--- src/rtl/dunc16_timing.sv ---
// Major-state (FETCH/DEFER/EXECUTE) and T0..T3 phase generator for the dunc16 core.
// Run/halt/step control; halts are deferred to the instruction boundary so a cycle never stops midway.
module dunc16_timing #(
    parameter int PRESCALE = 1
) (
    input  logic CLK,
    input  logic RESET,
    input  logic RUN,
    input  logic HALT,
    input  logic STEP,
    input  logic MEMREF,
    input  logic IND,
    output logic FETCH,
    output logic DEFER,
    output logic EXECUTE,
    output logic T0,
    output logic T1,
    output logic T2,
    output logic T3,
    output logic TP,
    output logic RUNNING
);

    localparam int CW = (PRESCALE > 1) ? $clog2(PRESCALE) : 1;
    localparam logic [CW-1:0] CNT_LAST = CW'(PRESCALE - 1);

    typedef enum logic [1:0] {
        MAJ_FETCH = 2'd0,
        MAJ_DEFER = 2'd1,
        MAJ_EXEC  = 2'd2
    } major_t;

    major_t        major_q, major_d, major_nxt;
    logic [1:0]    phase_q, phase_d;
    logic [CW-1:0] cnt_q, cnt_d;
    logic          running_q, running_d;
    logic          halt_pend_q, halt_pend_d;
    logic          tp;
    logic          pend_now;

    assign tp = running_q && (cnt_q == CNT_LAST);

    // A halt request seen on the boundary edge itself still stops at that boundary.
    assign pend_now = halt_pend_q || HALT || STEP;

    always_comb begin
        major_nxt = MAJ_FETCH;
        case (major_q)
            MAJ_FETCH: begin
                if (MEMREF) major_nxt = IND ? MAJ_DEFER : MAJ_EXEC;
                else        major_nxt = MAJ_FETCH;
            end
            MAJ_DEFER: major_nxt = MAJ_EXEC;
            default:   major_nxt = MAJ_FETCH;
        endcase
    end

    always_comb begin
        running_d   = running_q;
        major_d     = major_q;
        phase_d     = phase_q;
        cnt_d       = cnt_q;
        halt_pend_d = halt_pend_q;
        if (!running_q) begin
            cnt_d   = '0;
            phase_d = 2'd0;
            if (HALT) begin
                halt_pend_d = 1'b0;
            end else if (RUN || STEP) begin
                running_d   = 1'b1;
                halt_pend_d = STEP;
            end
        end else begin
            halt_pend_d = pend_now;
            if (tp) begin
                cnt_d   = '0;
                phase_d = phase_q + 2'd1;
                if (phase_q == 2'd3) begin
                    major_d = major_nxt;
                    if (major_nxt == MAJ_FETCH && pend_now) begin
                        running_d   = 1'b0;
                        halt_pend_d = 1'b0;
                        phase_d     = 2'd0;
                    end
                end
            end else begin
                cnt_d = cnt_q + CW'(1);
            end
        end
    end

    always_ff @(posedge CLK) begin
        if (RESET) begin
            running_q   <= 1'b0;
            major_q     <= MAJ_FETCH;
            phase_q     <= 2'd0;
            cnt_q       <= '0;
            halt_pend_q <= 1'b0;
        end else begin
            running_q   <= running_d;
            major_q     <= major_d;
            phase_q     <= phase_d;
            cnt_q       <= cnt_d;
            halt_pend_q <= halt_pend_d;
        end
    end

    assign FETCH   = (major_q == MAJ_FETCH);
    assign DEFER   = (major_q == MAJ_DEFER);
    assign EXECUTE = (major_q == MAJ_EXEC);
    assign T0      = running_q && (phase_q == 2'd0);
    assign T1      = running_q && (phase_q == 2'd1);
    assign T2      = running_q && (phase_q == 2'd2);
    assign T3      = running_q && (phase_q == 2'd3);
    assign TP      = tp;
    assign RUNNING = running_q;

endmodule

--- config.mk ---
export PLATFORM = ihp-sg13g2
export DESIGN_NAME = dunc16_timing
export DESIGN_NICKNAME = d
export VERILOG_FILES = /design/src/rtl/dunc16_timing.sv
export SDC_FILE = /design/constraint.sdc
export NUM_CORES = 1
export LEC_CHECK = 0
export BUFFER_PORTS_ARGS = -buffer_cell sg13g2_buf_4
export CAP_MARGIN = 20
export CORE_AREA = 20 20 83 86
export CTS_CLUSTER_DIAMETER = 80
export DETAILED_ROUTE_END_ITERATION = 8
export DIE_AREA = 0 0 103 106
export PLACE_DENSITY_LB_ADDON = 0.25
export SYNTH_ARGS = -nofsm -noshare
export SYNTH_HDL_FRONTEND = slang
export SYNTH_SLANG_ARGS = --single-unit
--- constraint.sdc ---
create_clock -name CLK -period 1.2 [get_ports CLK]
set_input_delay 0.24 -clock CLK [delete_from_list [all_inputs] [get_ports CLK]]
set_output_delay 0.24 -clock CLK [all_outputs]
set_load 0.05 [all_outputs]
==> Flow_metrics.wiki, run 1 <==
{| class="wikitable"
! Metric !! Value
|-
| Compound-Gate Fraction of Synth Area || 9.42%
|-
| Area of the mapped netlist || 693 um^2
|-
| Instance count of the mapped netlist || 47
|-
| Final hold violation count || 0
|-
| Vias per Instance || 4.79
|-
| Die height || 106 um
|-
| CTS Root Buffer Type || buf_2
|-
| Xor and xnor fraction of the mapped netlist area || 2.09%
|-
| Number of buffer and inverter stages on the critical path || 2
|-
| Setup repair after global routing missed its margin || no
|-
| Power per cell area || 490 mW/mm^2
|-
| I/O pin count || 16
|-
| Post-route Metal2 wirelength || 623 um
|-
| Total Power || 0.484 mW
|-
| Post-Place Cells || 68
|-
| Placement-stage worst setup slack || 0.341 ns
|-
| Number of buffers inserted to repair setup after CTS || 0
|-
| Tap cell count || 0
|-
| Final nets || 80
|-
| Number of antenna cells inserted || 0
|-
| Post-route ant nets || 0
|-
| Routability congestion estimate from global placement || 0.540
|-
| Critical path data arrival time || 0.76 ns
|-
| Fmax || 0.997 GHz
|-
| Main area contributors after synthesis || dfrbpq_1 49%, nor2_1 7.3%, nor2b_1 5.2%, nor3_1 5.2%, inv_1 3.9%
|-
| Antenna violations before repair || 0
|-
| Type of element launching the critical path || register
|-
| Area growth from synthesis to layout || 42.4%
|-
| Critical Path Sink Type || output pin
|-
| Crit path cell chain || inv_1, nor3_1, buf_4
|-
| Basic-gate share of the synthesized area counting and, or, nand and nor cells || 33.0%
|-
| Congestion Overflow GR || 0
|-
| Standard-cell rows || 16
|-
| Clock group share of total power || 21.7%
|-
| Skew-Pair Late Insertion Delay || 0.15 ns
|-
| Deepest level of the CTS H-tree || 1
|-
| Post-synthesis sequential area ratio || 49.5%
|-
| Critical path fanouts, max || 6
|-
| Initial standard-cell utilization of the core || 18.4%
|-
| Share of the synthesized area in the top cell type || 49.5%
|-
| Horizontal extent of the die || 103 um
|-
| Detailed-router iteration count before antenna repair || 2
|-
| Number of global-route vias before repair || 392
|-
| Die footprint || 0.0109 mm^2
|-
| Number of cells in the finished layout apart from fillers || 72
|-
| Worst IR drop on VDD || 2.40 mV
|-
| Class of the most critical hold timing path || in -> reg
|-
| Worst slew margin relative to its limit || 94.4%
|-
| Post-synthesis area per instance || 14.7 um^2
|-
| Post-synthesis sequential element count || 7
|-
| First DRT Iteration DRCs || 8
|-
| Number of warning messages in the yosys log || 1
|-
| Net switching power figure || 0.0860 mW
|-
| Cell type contributing the most total cell area after synthesis || dfrbpq_1
|-
| Cell internal pwr || 0.398 mW
|-
| Final period demand of the worst path || 1.00 ns
|-
| Clock tree from TritonCTS || done
|-
| Relative contribution of combinational cells to total power || 10.8%
|-
| Detail Route Metal3 WL || 697 um
|-
| Outcome || finished, final reports clean
|-
| Worst slew pin tran || 0.141 ns
|-
| Start-to-end type of the worst setup path || reg -> out
|-
| Global router's overall resource usage || 1.90%
|-
| Number of slew-limit violations in the final report || 0
|-
| Multiplexer area fraction after synthesis || 0%
|-
| Critical Path RT || 0.96 ns
|-
| Clock Skew || 0.00528 ns
|-
| Critical Path Max Stage Delay || 0.24 ns
|-
| Pins over their fanout limit || 0
|-
| Average wire length per cell after detail routing || 18.3 um
|-
| Final setup violation count || 0
|-
| Total routed wirelength || 1320 um
|-
| Final period utilization || 83.5%
|-
| Most frequent cells in the layout || 15 x buf_4, 7 x dfrbpq_1, 7 x tiehi, 7 x nor2_1, 6 x inv_1
|-
| Number of CTS-inserted buffers || 3
|-
| Global-route wire length before repair || 2200 um
|-
| Leakage power of the design || 177 nW
|-
| Length of routed Metal4 wiring || 0 um
|-
| Maxcap violations || 0
|-
| Area inside the core boundary || 0.00377 mm^2
|-
| Sequential power share || 67.5%
|-
| Worst-path clk slew || 0.05 ns
|-
| Pin count of the biggest net entering global routing || 7
|-
| Cell type group with the largest total delay on the critical path || buffers and inverters
|-
| Most common library cell in the layout ignoring fill and taps || buf_4
|-
| Port Buf Inserts || 15
|-
| Final design utilization || 26.2%
|-
| Max stage delay cell, worst path || dfrbpq_1
|-
| Hold-fix buffers, CTS || 0
|-
| Final critical-path setup slack || 0.197 ns
|-
| Number of design rule violations left after detail routing || 0
|-
| Dominant combinational cell family by area after synthesis || simple AND/OR/NAND/NOR gates
|-
| Buffers from clock root to sink, at most || 2
|-
| Net Sw Frac || 17.8%
|-
| Share of final-layout standard cells stronger than drive strength 1 || 26.4%
|-
| Unique cell type count in the Yosys netlist || 19
|-
| Resized cells post-CTS || 0
|-
| DR vias || 345
|-
| # clock sinks || 7
|}
## layer usage
metal | GRT usage, % | vias up | part of all wire [%]
Metal5 | 0 | - | 0
Metal1 | - | 201 | -
Metal3 | 3.62 | 0 | 53
Metal2 | 4.00 | 144 | 47
Metal4 | 0 | 0 | 0
## metrics by stage
step                setup TNS [ns]  instance area, um^2  hold WS, ns
global placement                 0                  954        0.343
global route                     0                  987        0.208
detailed placement               0                  954        0.338
CTS                              0                  987        0.217
finish                           0                  987        0.221
floorplan                  -0.0440                  737        0.290
## cells in the mapped netlist
cell and instances:
inv_1 5, nand2_1 2, nor2_1 7, tiehi 1, nand2b_1 2, nor3_1 4
nor4_1 1, a21oi_2 1, a21oi_1 3, nand3_1 2, nor2b_1 4, a221oi_1 1
o21ai_1 1, or2_1 2, xnor2_1 1, dfrbpq_1 7, tielo 1, or3_1 1
and3_1 1
## final cells by class
type | instances | area, um^2
Clock buffer | 3 | 27.2
Sequential cell | 7 | 343
Timing Repair Buffer | 15 | 218
Multi-Input combinational cell | 33 | 308
Tie cell | 8 | 58.1
Fill cell | 267 | 2790
Clock inverter | 1 | 5.44
Inverter | 5 | 27.2
## power groups by stage
stage                     Clock [mW]  Sequential [mW]  Combinational (mW)
after global placement             0            0.331              0.0530
final                          0.105            0.327              0.0521
after CTS                      0.110            0.327              0.0525
after detailed placement           0            0.331              0.0523
after floorplan                    0            0.334              0.0240
after global routing           0.120            0.327              0.0567
## state kept, by name, summed over array words and instances, names as in the netlist
signal and count:
RUNNING 1, cnt_q 1, phase_q 2, major_q 2
halt_pend_q 1
## path summary, 6_finish.rpt
| path | from | end | slack (ns) | cells after the start |
|---|---|---|---|---|
| worst max-delay path | RUNNING$_SDFF_PP0_ | T2 | 0.20 | 3 |
| worst min-delay path | RESET | major_q[1]$_SDFFE_PP0P_ | 0.22 | 2 |
| worst max register to register | RUNNING$_SDFF_PP0_ | major_q[1]$_SDFFE_PP0P_ | 0.34 | 4 |
| worst min register to register | major_q[0]$_SDFFE_PP0P_ | major_q[0]$_SDFFE_PP0P_ | 0.35 | 2 |
## logic make-up (layout without fill, tap and decap cells)
logic type | Yosys count | after routing
AOI/OAI and AO/OA | 6 | 6
xor gates and xnor gates | 1 | 1
buffers and inverters | 5 | 24
DFF | 7 | 7
other | 2 | 8
and+or+nand+nor | 26 | 26
Power figures use the tool's default switching activity.
==> run 2: changes to the inputs <==
- clock period: 1.2 -> 0.85 ns (I/O delays scaled with it)
==> run 2 against run 1 <==
Against the previous run:
- sequential cell count is the same
- combinational power grew 100%
- critical endpoint is now T1
- setup slack lost 0.19 ns
- design area grew 18%
- critical path type unchanged
- hold slack lost 0.061 ns
- sequential power grew 41%
- die area is the same
- register-to-register slack lost 0.32 ns
- final cell count grew 11%
==> Flow_metrics.wiki, run 2 (synthesis results as in run 1) <==
{| class="wikitable"
! Metric !! Value
|-
| Outcome || finished, final reports clean
|-
| Number of slew-limit violations in the final report || 0
|-
| Final critical-path setup slack || 0.00796 ns
|-
| Worst hold-check slack || 0.160 ns
|-
| Final nets || 88
|-
| Pins over their fanout limit || 0
|-
| Regs by FF count || major_q: 2 flops, phase_q: 2 flops
|-
| Metal3 Use GR || 4.25%
|-
| Critical Path RT || 0.68 ns
|-
| Setup repair after global routing missed its margin || yes
|-
| Post-route ant nets || 0
|-
| Number of global-route vias before repair || 446
|-
| Skew-Pair Late Insertion Delay || 0.15 ns
|-
| Most crowded layer after global routing || Metal2
|-
| Cell Area, Placed || 0.00100 mm^2
|-
| Number of CTS-inserted buffers || 3
|-
| Share of final-layout standard cells stronger than drive strength 1 || 42.5%
|-
| Die footprint || 0.0109 mm^2
|-
| Final setup violation count || 0
|-
| Worst slew pin tran || 0.154 ns
|-
| Global-route wire length before repair || 2530 um
|-
| Vias per Instance || 4.73
|-
| Worst slew margin relative to its limit || 93.8%
|-
| Average wire length per cell after detail routing || 18.1 um
|-
| Die height || 106 um
|-
| Filler cell count || 263
|-
| # clock sinks || 7
|-
| Routing usage on Metal2 || 4.28%
|-
| Summed area of non-filler cells in the final layout || 0.00116 mm^2
|-
| Number of design rule violations left after detail routing || 0
|-
| Total Power || 0.711 mW
|-
| Maxcap violations || 0
|-
| Deepest level of the CTS H-tree || 1
|-
| Initial standard-cell utilization of the core || 18.4%
|-
| Global router's overall resource usage || 2.14%
|-
| CTS Root Buffer Type || buf_2
|-
| Final hold violation count || 0
|-
| Fmax || 1.19 GHz
|-
| Most frequent cells in the layout || 10 x buf_4, 7 x tiehi, 6 x buf_2, 6 x buf_8, 5 x dfrbpq_1
|-
| Antenna violations before repair || 0
|-
| Total routed wirelength || 1450 um
|-
| Congestion Overflow GR || 0
|-
| Start-to-end type of the worst setup path || reg -> out
|-
| DR vias || 378
|-
| Final design utilization || 30.9%
|-
| Area inside the core boundary || 0.00377 mm^2
|-
| HPWL reported at the end of detailed placement || 1240 um
|-
| Metal4 global-route usage || 0%
|-
| Number of antenna cells inserted || 0
|-
| Critical path fanouts, max || 5
|-
| Critical Path Sink Type || output pin
|-
| Worst-path clk slew || 0.05 ns
|-
| Power per cell area || 610 mW/mm^2
|-
| Area growth from synthesis to layout || 68.1%
|-
| Tap cell count || 0
|-
| Pin count of the biggest net entering global routing || 7
|-
| Final period demand of the worst path || 0.842 ns
|-
| Most common library cell in the layout ignoring fill and taps || buf_4
|-
| Final period utilization || 99.1%
|-
| Worst IR drop on VDD || 7.17 mV
|-
| First DRT Iteration DRCs || 33
|-
| Type of element launching the critical path || register
|-
| Leakage power of the design || 169 nW
|-
| Placement-stage worst setup slack || 0.0553 ns
|-
| Critical path data arrival time || 0.67 ns
|-
| Horizontal extent of the die || 103 um
|-
| Clock Skew || 0.00218 ns
|-
| Detailed-router iteration count before antenna repair || 2
|-
| Standard-cell rows || 16
|-
| Class of the most critical hold timing path || in -> reg
|-
| Clock tree from TritonCTS || done
|-
| Port Buf Inserts || 15
|-
| I/O pin count || 16
|-
| Buffers from clock root to sink, at most || 2
|-
| Routability congestion estimate from global placement || 0.512
|}
==> run 2: layout make-up <==
cell class,count,area (um^2),share of cell area [%]
flip-flops and latches,7,347,29.8
repair buffers,23,343,29.4
multi-input cells,33,343,29.4
tie cells,8,58.1,4.98
inverters,5,41.7,3.58
clock buffers,3,27.2,2.34
clock inverters,1,5.44,0.467
==> run 2: repair_timing <==
action	in CTS	in global routing
resized for setup	12	6
hold buffers	0	0
hold endpoints to repair	0	0
setup buffers	4	1
endpoints found under the setup margin	4	11
pin swaps	5	5
==> run 2: per-layer routing <==
layer / wire, um / up-vias / share of wire [%]
Metal3: 803 / 2 / 55
Metal1: - / 216 / -
Metal4: 6 / 0 / 0.41
Metal5: 0 / - / 0
Metal2: 636 / 160 / 44
==> run 2: power breakdown <==
group	internal, mW	total [mW]	switching, mW
Clock	0.0731	0.146	0.0730
Sequential	0.456	0.460	0.00403
Combinational	0.0529	0.104	0.0516
==> run 2: path summary, 6_finish.rpt <==
kind,slack (ns),to,from,cells after the start
hold reg to reg,0.35,major_q[1]$_SDFFE_PP0P_,major_q[1]$_SDFFE_PP0P_,2
setup reg to reg,0.02,major_q[1]$_SDFFE_PP0P_,phase_q[1]$_SDFFE_PP0P_,5
setup / recovery,0.008,T1,phase_q[0]$_SDFFE_PP0P_,3
hold / removal,0.16,major_q[1]$_SDFFE_PP0P_,RESET,2
==> run 2: critical path, cell delays in order, from the launching register on <==
cell	delay [ns]
dfrbpq_1	0.19
buf_2	0.11
and3_1	0.14
buf_8	0.09
==> run 2: metrics by stage <==
step / instances / setup TNS, ns
finish: 80 / 0
detailed placement: 71 / 0
global placement: 71 / 0
CTS: 79 / -0.0103
floorplan: 53 / 0
global route: 80 / -0.331
==> run 3: changes to the inputs <==
- MAX_ROUTING_LAYER: unset -> Metal4
- RECOVER_POWER: unset -> 100
==> run 3 against run 2 <==
Against the previous run:
- routed wire length up 0.69%
- via count unchanged
- sequential share of layout area up 0.19 points
- design area down 0.62%
- critical path type unchanged
- critical endpoint unchanged
- highest routed layer unchanged
==> Flow_metrics.wiki, run 3 (synthesis results as in run 1) <==
{| class="wikitable"
! Metric !! Value
|-
| Worst R2R Path Depth || 5
|-
| Post-route ant nets || 0
|-
| Area inside the core boundary || 0.00377 mm^2
|-
| Number of CTS-inserted buffers || 3
|-
| Average wire length per cell after detail routing || 18.2 um
|-
| Total Power || 0.709 mW
|-
| Deepest level of the CTS H-tree || 1
|-
| Initial standard-cell utilization of the core || 18.4%
|-
| Clock group share of total power || 20.5%
|-
| Filler cell count || 263
|-
| Pin count of the biggest net entering global routing || 7
|-
| Number of global-route vias before repair || 453
|-
| Class of the most critical hold timing path || in -> reg
|-
| Final period utilization || 98.9%
|-
| Final period demand of the worst path || 0.841 ns
|-
| First DRT Iteration DRCs || 33
|-
| Final nets || 88
|-
| Setup repair after global routing missed its margin || yes
|-
| Horizontal extent of the die || 103 um
|-
| Worst-path clk slew || 0.04 ns
|-
| Worst min-delay path endpoint || major_q[1]$_SDFFE_PP0P_
|-
| Regs by FF count || major_q: 2 flops, phase_q: 2 flops
|-
| Start-to-end type of the worst setup path || reg -> out
|-
| Final setup violation count || 0
|-
| Number of design rule violations left after detail routing || 0
|-
| Worst hold-check slack || 0.161 ns
|-
| Antenna violations before repair || 0
|-
| Clock tree from TritonCTS || done
|-
| Cell internal pwr || 0.582 mW
|-
| Share of final-layout standard cells stronger than drive strength 1 || 41.3%
|-
| Outcome || finished, final reports clean
|-
| Port Buf Inserts || 15
|-
| Max stage delay cell, worst path || dfrbpq_1
|-
| Number of antenna cells inserted || 0
|-
| Critical Path Max Stage Delay || 0.18 ns
|-
| Crit path cell chain || buf_2, inv_2, and3_1, buf_8
|-
| HPWL reported at the end of detailed placement || 1240 um
|-
| Net Sw Frac || 17.9%
|-
| Sequential power share || 65.0%
|-
| Area occupied by multi-input gates || 343 um^2
|-
| Fmax || 1.19 GHz
|-
| Hold-fix buffers, CTS || 0
|-
| Register-to-register setup slack || 0.009 ns
|-
| Critical Path Sink Type || output pin
|-
| CTS Root Buffer Type || buf_2
|-
| Vias per Instance || 4.73
|-
| WHS Path Cells || 2
|-
| Critical path fanouts, max || 3
|-
| Final hold violation count || 0
|-
| Cell type group with the largest total delay on the critical path || buffers and inverters
|-
| Critical Path RT || 0.68 ns
|-
| Cell Area, Placed || 0.00100 mm^2
|-
| Pins over their fanout limit || 0
|-
| Number of slew-limit violations in the final report || 0
|-
| Type of element launching the critical path || register
|-
| Buffers from clock root to sink, at most || 2
|-
| DR vias || 378
|-
| Reg2reg start || phase_q[1]$_SDFFE_PP0P_
|-
| Critical path data arrival time || 0.67 ns
|-
| Relative contribution of combinational cells to total power || 14.6%
|-
| Net switching power figure || 0.127 mW
|-
| Worst slew margin relative to its limit || 93.8%
|-
| Total routed wirelength || 1460 um
|-
| Most frequent cells in the layout || 9 x buf_4, 7 x tiehi, 6 x buf_2, 6 x buf_8
|-
| Global router's overall resource usage || 3.00%
|-
| HP Start || RESET
|-
| Worst slew pin tran || 0.156 ns
|-
| Tap cell count || 0
|-
| Congestion Overflow GR || 0
|-
| Sequential standard cell area || 347 um^2
|-
| Standard-cell rows || 16
|-
| Skew-Pair Late Insertion Delay || 0.15 ns
|-
| Routability congestion estimate from global placement || 0.634
|-
| Die height || 106 um
|-
| Number of buffer and inverter stages on the critical path || 3
|-
| Detailed-router iteration count before antenna repair || 4
|-
| Worst IR drop on VDD || 7.22 mV
|-
| I/O pin count || 16
|-
| Die footprint || 0.0109 mm^2
|-
| Summed area of non-filler cells in the final layout || 0.00116 mm^2
|-
| Clock Skew || 0.00141 ns
|-
| Global-route wire length before repair || 2530 um
|-
| # clock sinks || 7
|-
| Power per cell area || 612 mW/mm^2
|-
| Most common library cell in the layout ignoring fill and taps || buf_4
|-
| Leakage power of the design || 169 nW
|-
| Maxcap violations || 0
|-
| Reg-to-reg endpoint || major_q[1]$_SDFFE_PP0P_
|-
| Area growth from synthesis to layout || 67.0%
|}
run 3: how the worst max path moves through the flow:
stage / slack (ns) / end / cells after the start / start
2_1_floorplan: 0.009 / major_q[1]$_SDFFE_PP0P_ / 4 / RUNNING$_SDFF_PP0_
3_3_place_gp: 0.03 / RUNNING$_SDFF_PP0_ / 4 / phase_q[1]$_SDFFE_PP0P_
3_5_place_dp: 0.06 / RUNNING$_SDFF_PP0_ / 4 / phase_q[1]$_SDFFE_PP0P_
4_1_cts: -0.006 / T1 / 4 / phase_q[1]$_SDFFE_PP0P_
5_1_grt: -0.07 / major_q[1]$_SDFFE_PP0P_ / 5 / phase_q[1]$_SDFFE_PP0P_
6_report: 0.009 / T1 / 4 / phase_q[1]$_SDFFE_PP0P_
run 3: timing repair:
item                       CTS  global route
setup buffers                4             1
pin swaps                    5             5
setup endpoints to repair    4            11
resized for setup           12             6
hold endpoints to repair     0             0
run 3: area by class of cell:
class	count	area share (%)
Inverter	5	3.61
Timing Repair Buffer	23	29.0
Multi-Input combinational cell	33	29.6
Sequential cell	7	29.9
Clock inverter	1	0.470
Tie cell	8	5.02
Clock buffer	3	2.35
run 3: stage by stage:
| stage | cells | utilization, % | setup TNS [ns] | setup slack (ns) |
|---|---|---|---|---|
| 6_report | 80 | 30.7 | 0 | 0.00948 |
| 5_1_grt | 80 | 30.7 | -0.335 | -0.0704 |
| 4_1_cts | 79 | 30.0 | -0.0103 | -0.00634 |
| 2_1_floorplan | 53 | - | 0 | 0.00899 |
| 3_3_place_gp | 71 | 26.5 | 0 | 0.0290 |
| 3_5_place_dp | 71 | 26.5 | 0 | 0.0553 |
run 3: per-layer routing:
metal	wire [um]	track usage (%)
Metal2	650	4.28
Metal3	799	4.25
Metal4	7	0
Metal5	0	-
run 3: power groups by stage:
stage / clock network [mW] / logic, mW / registers [mW]
2_1_floorplan: 0 / 0.0363 / 0.473
3_3_place_gp: 0 / 0.0836 / 0.465
3_5_place_dp: 0 / 0.0837 / 0.465
4_1_cts: 0.152 / 0.101 / 0.460
5_1_grt: 0.162 / 0.113 / 0.460
6_report: 0.145 / 0.103 / 0.460
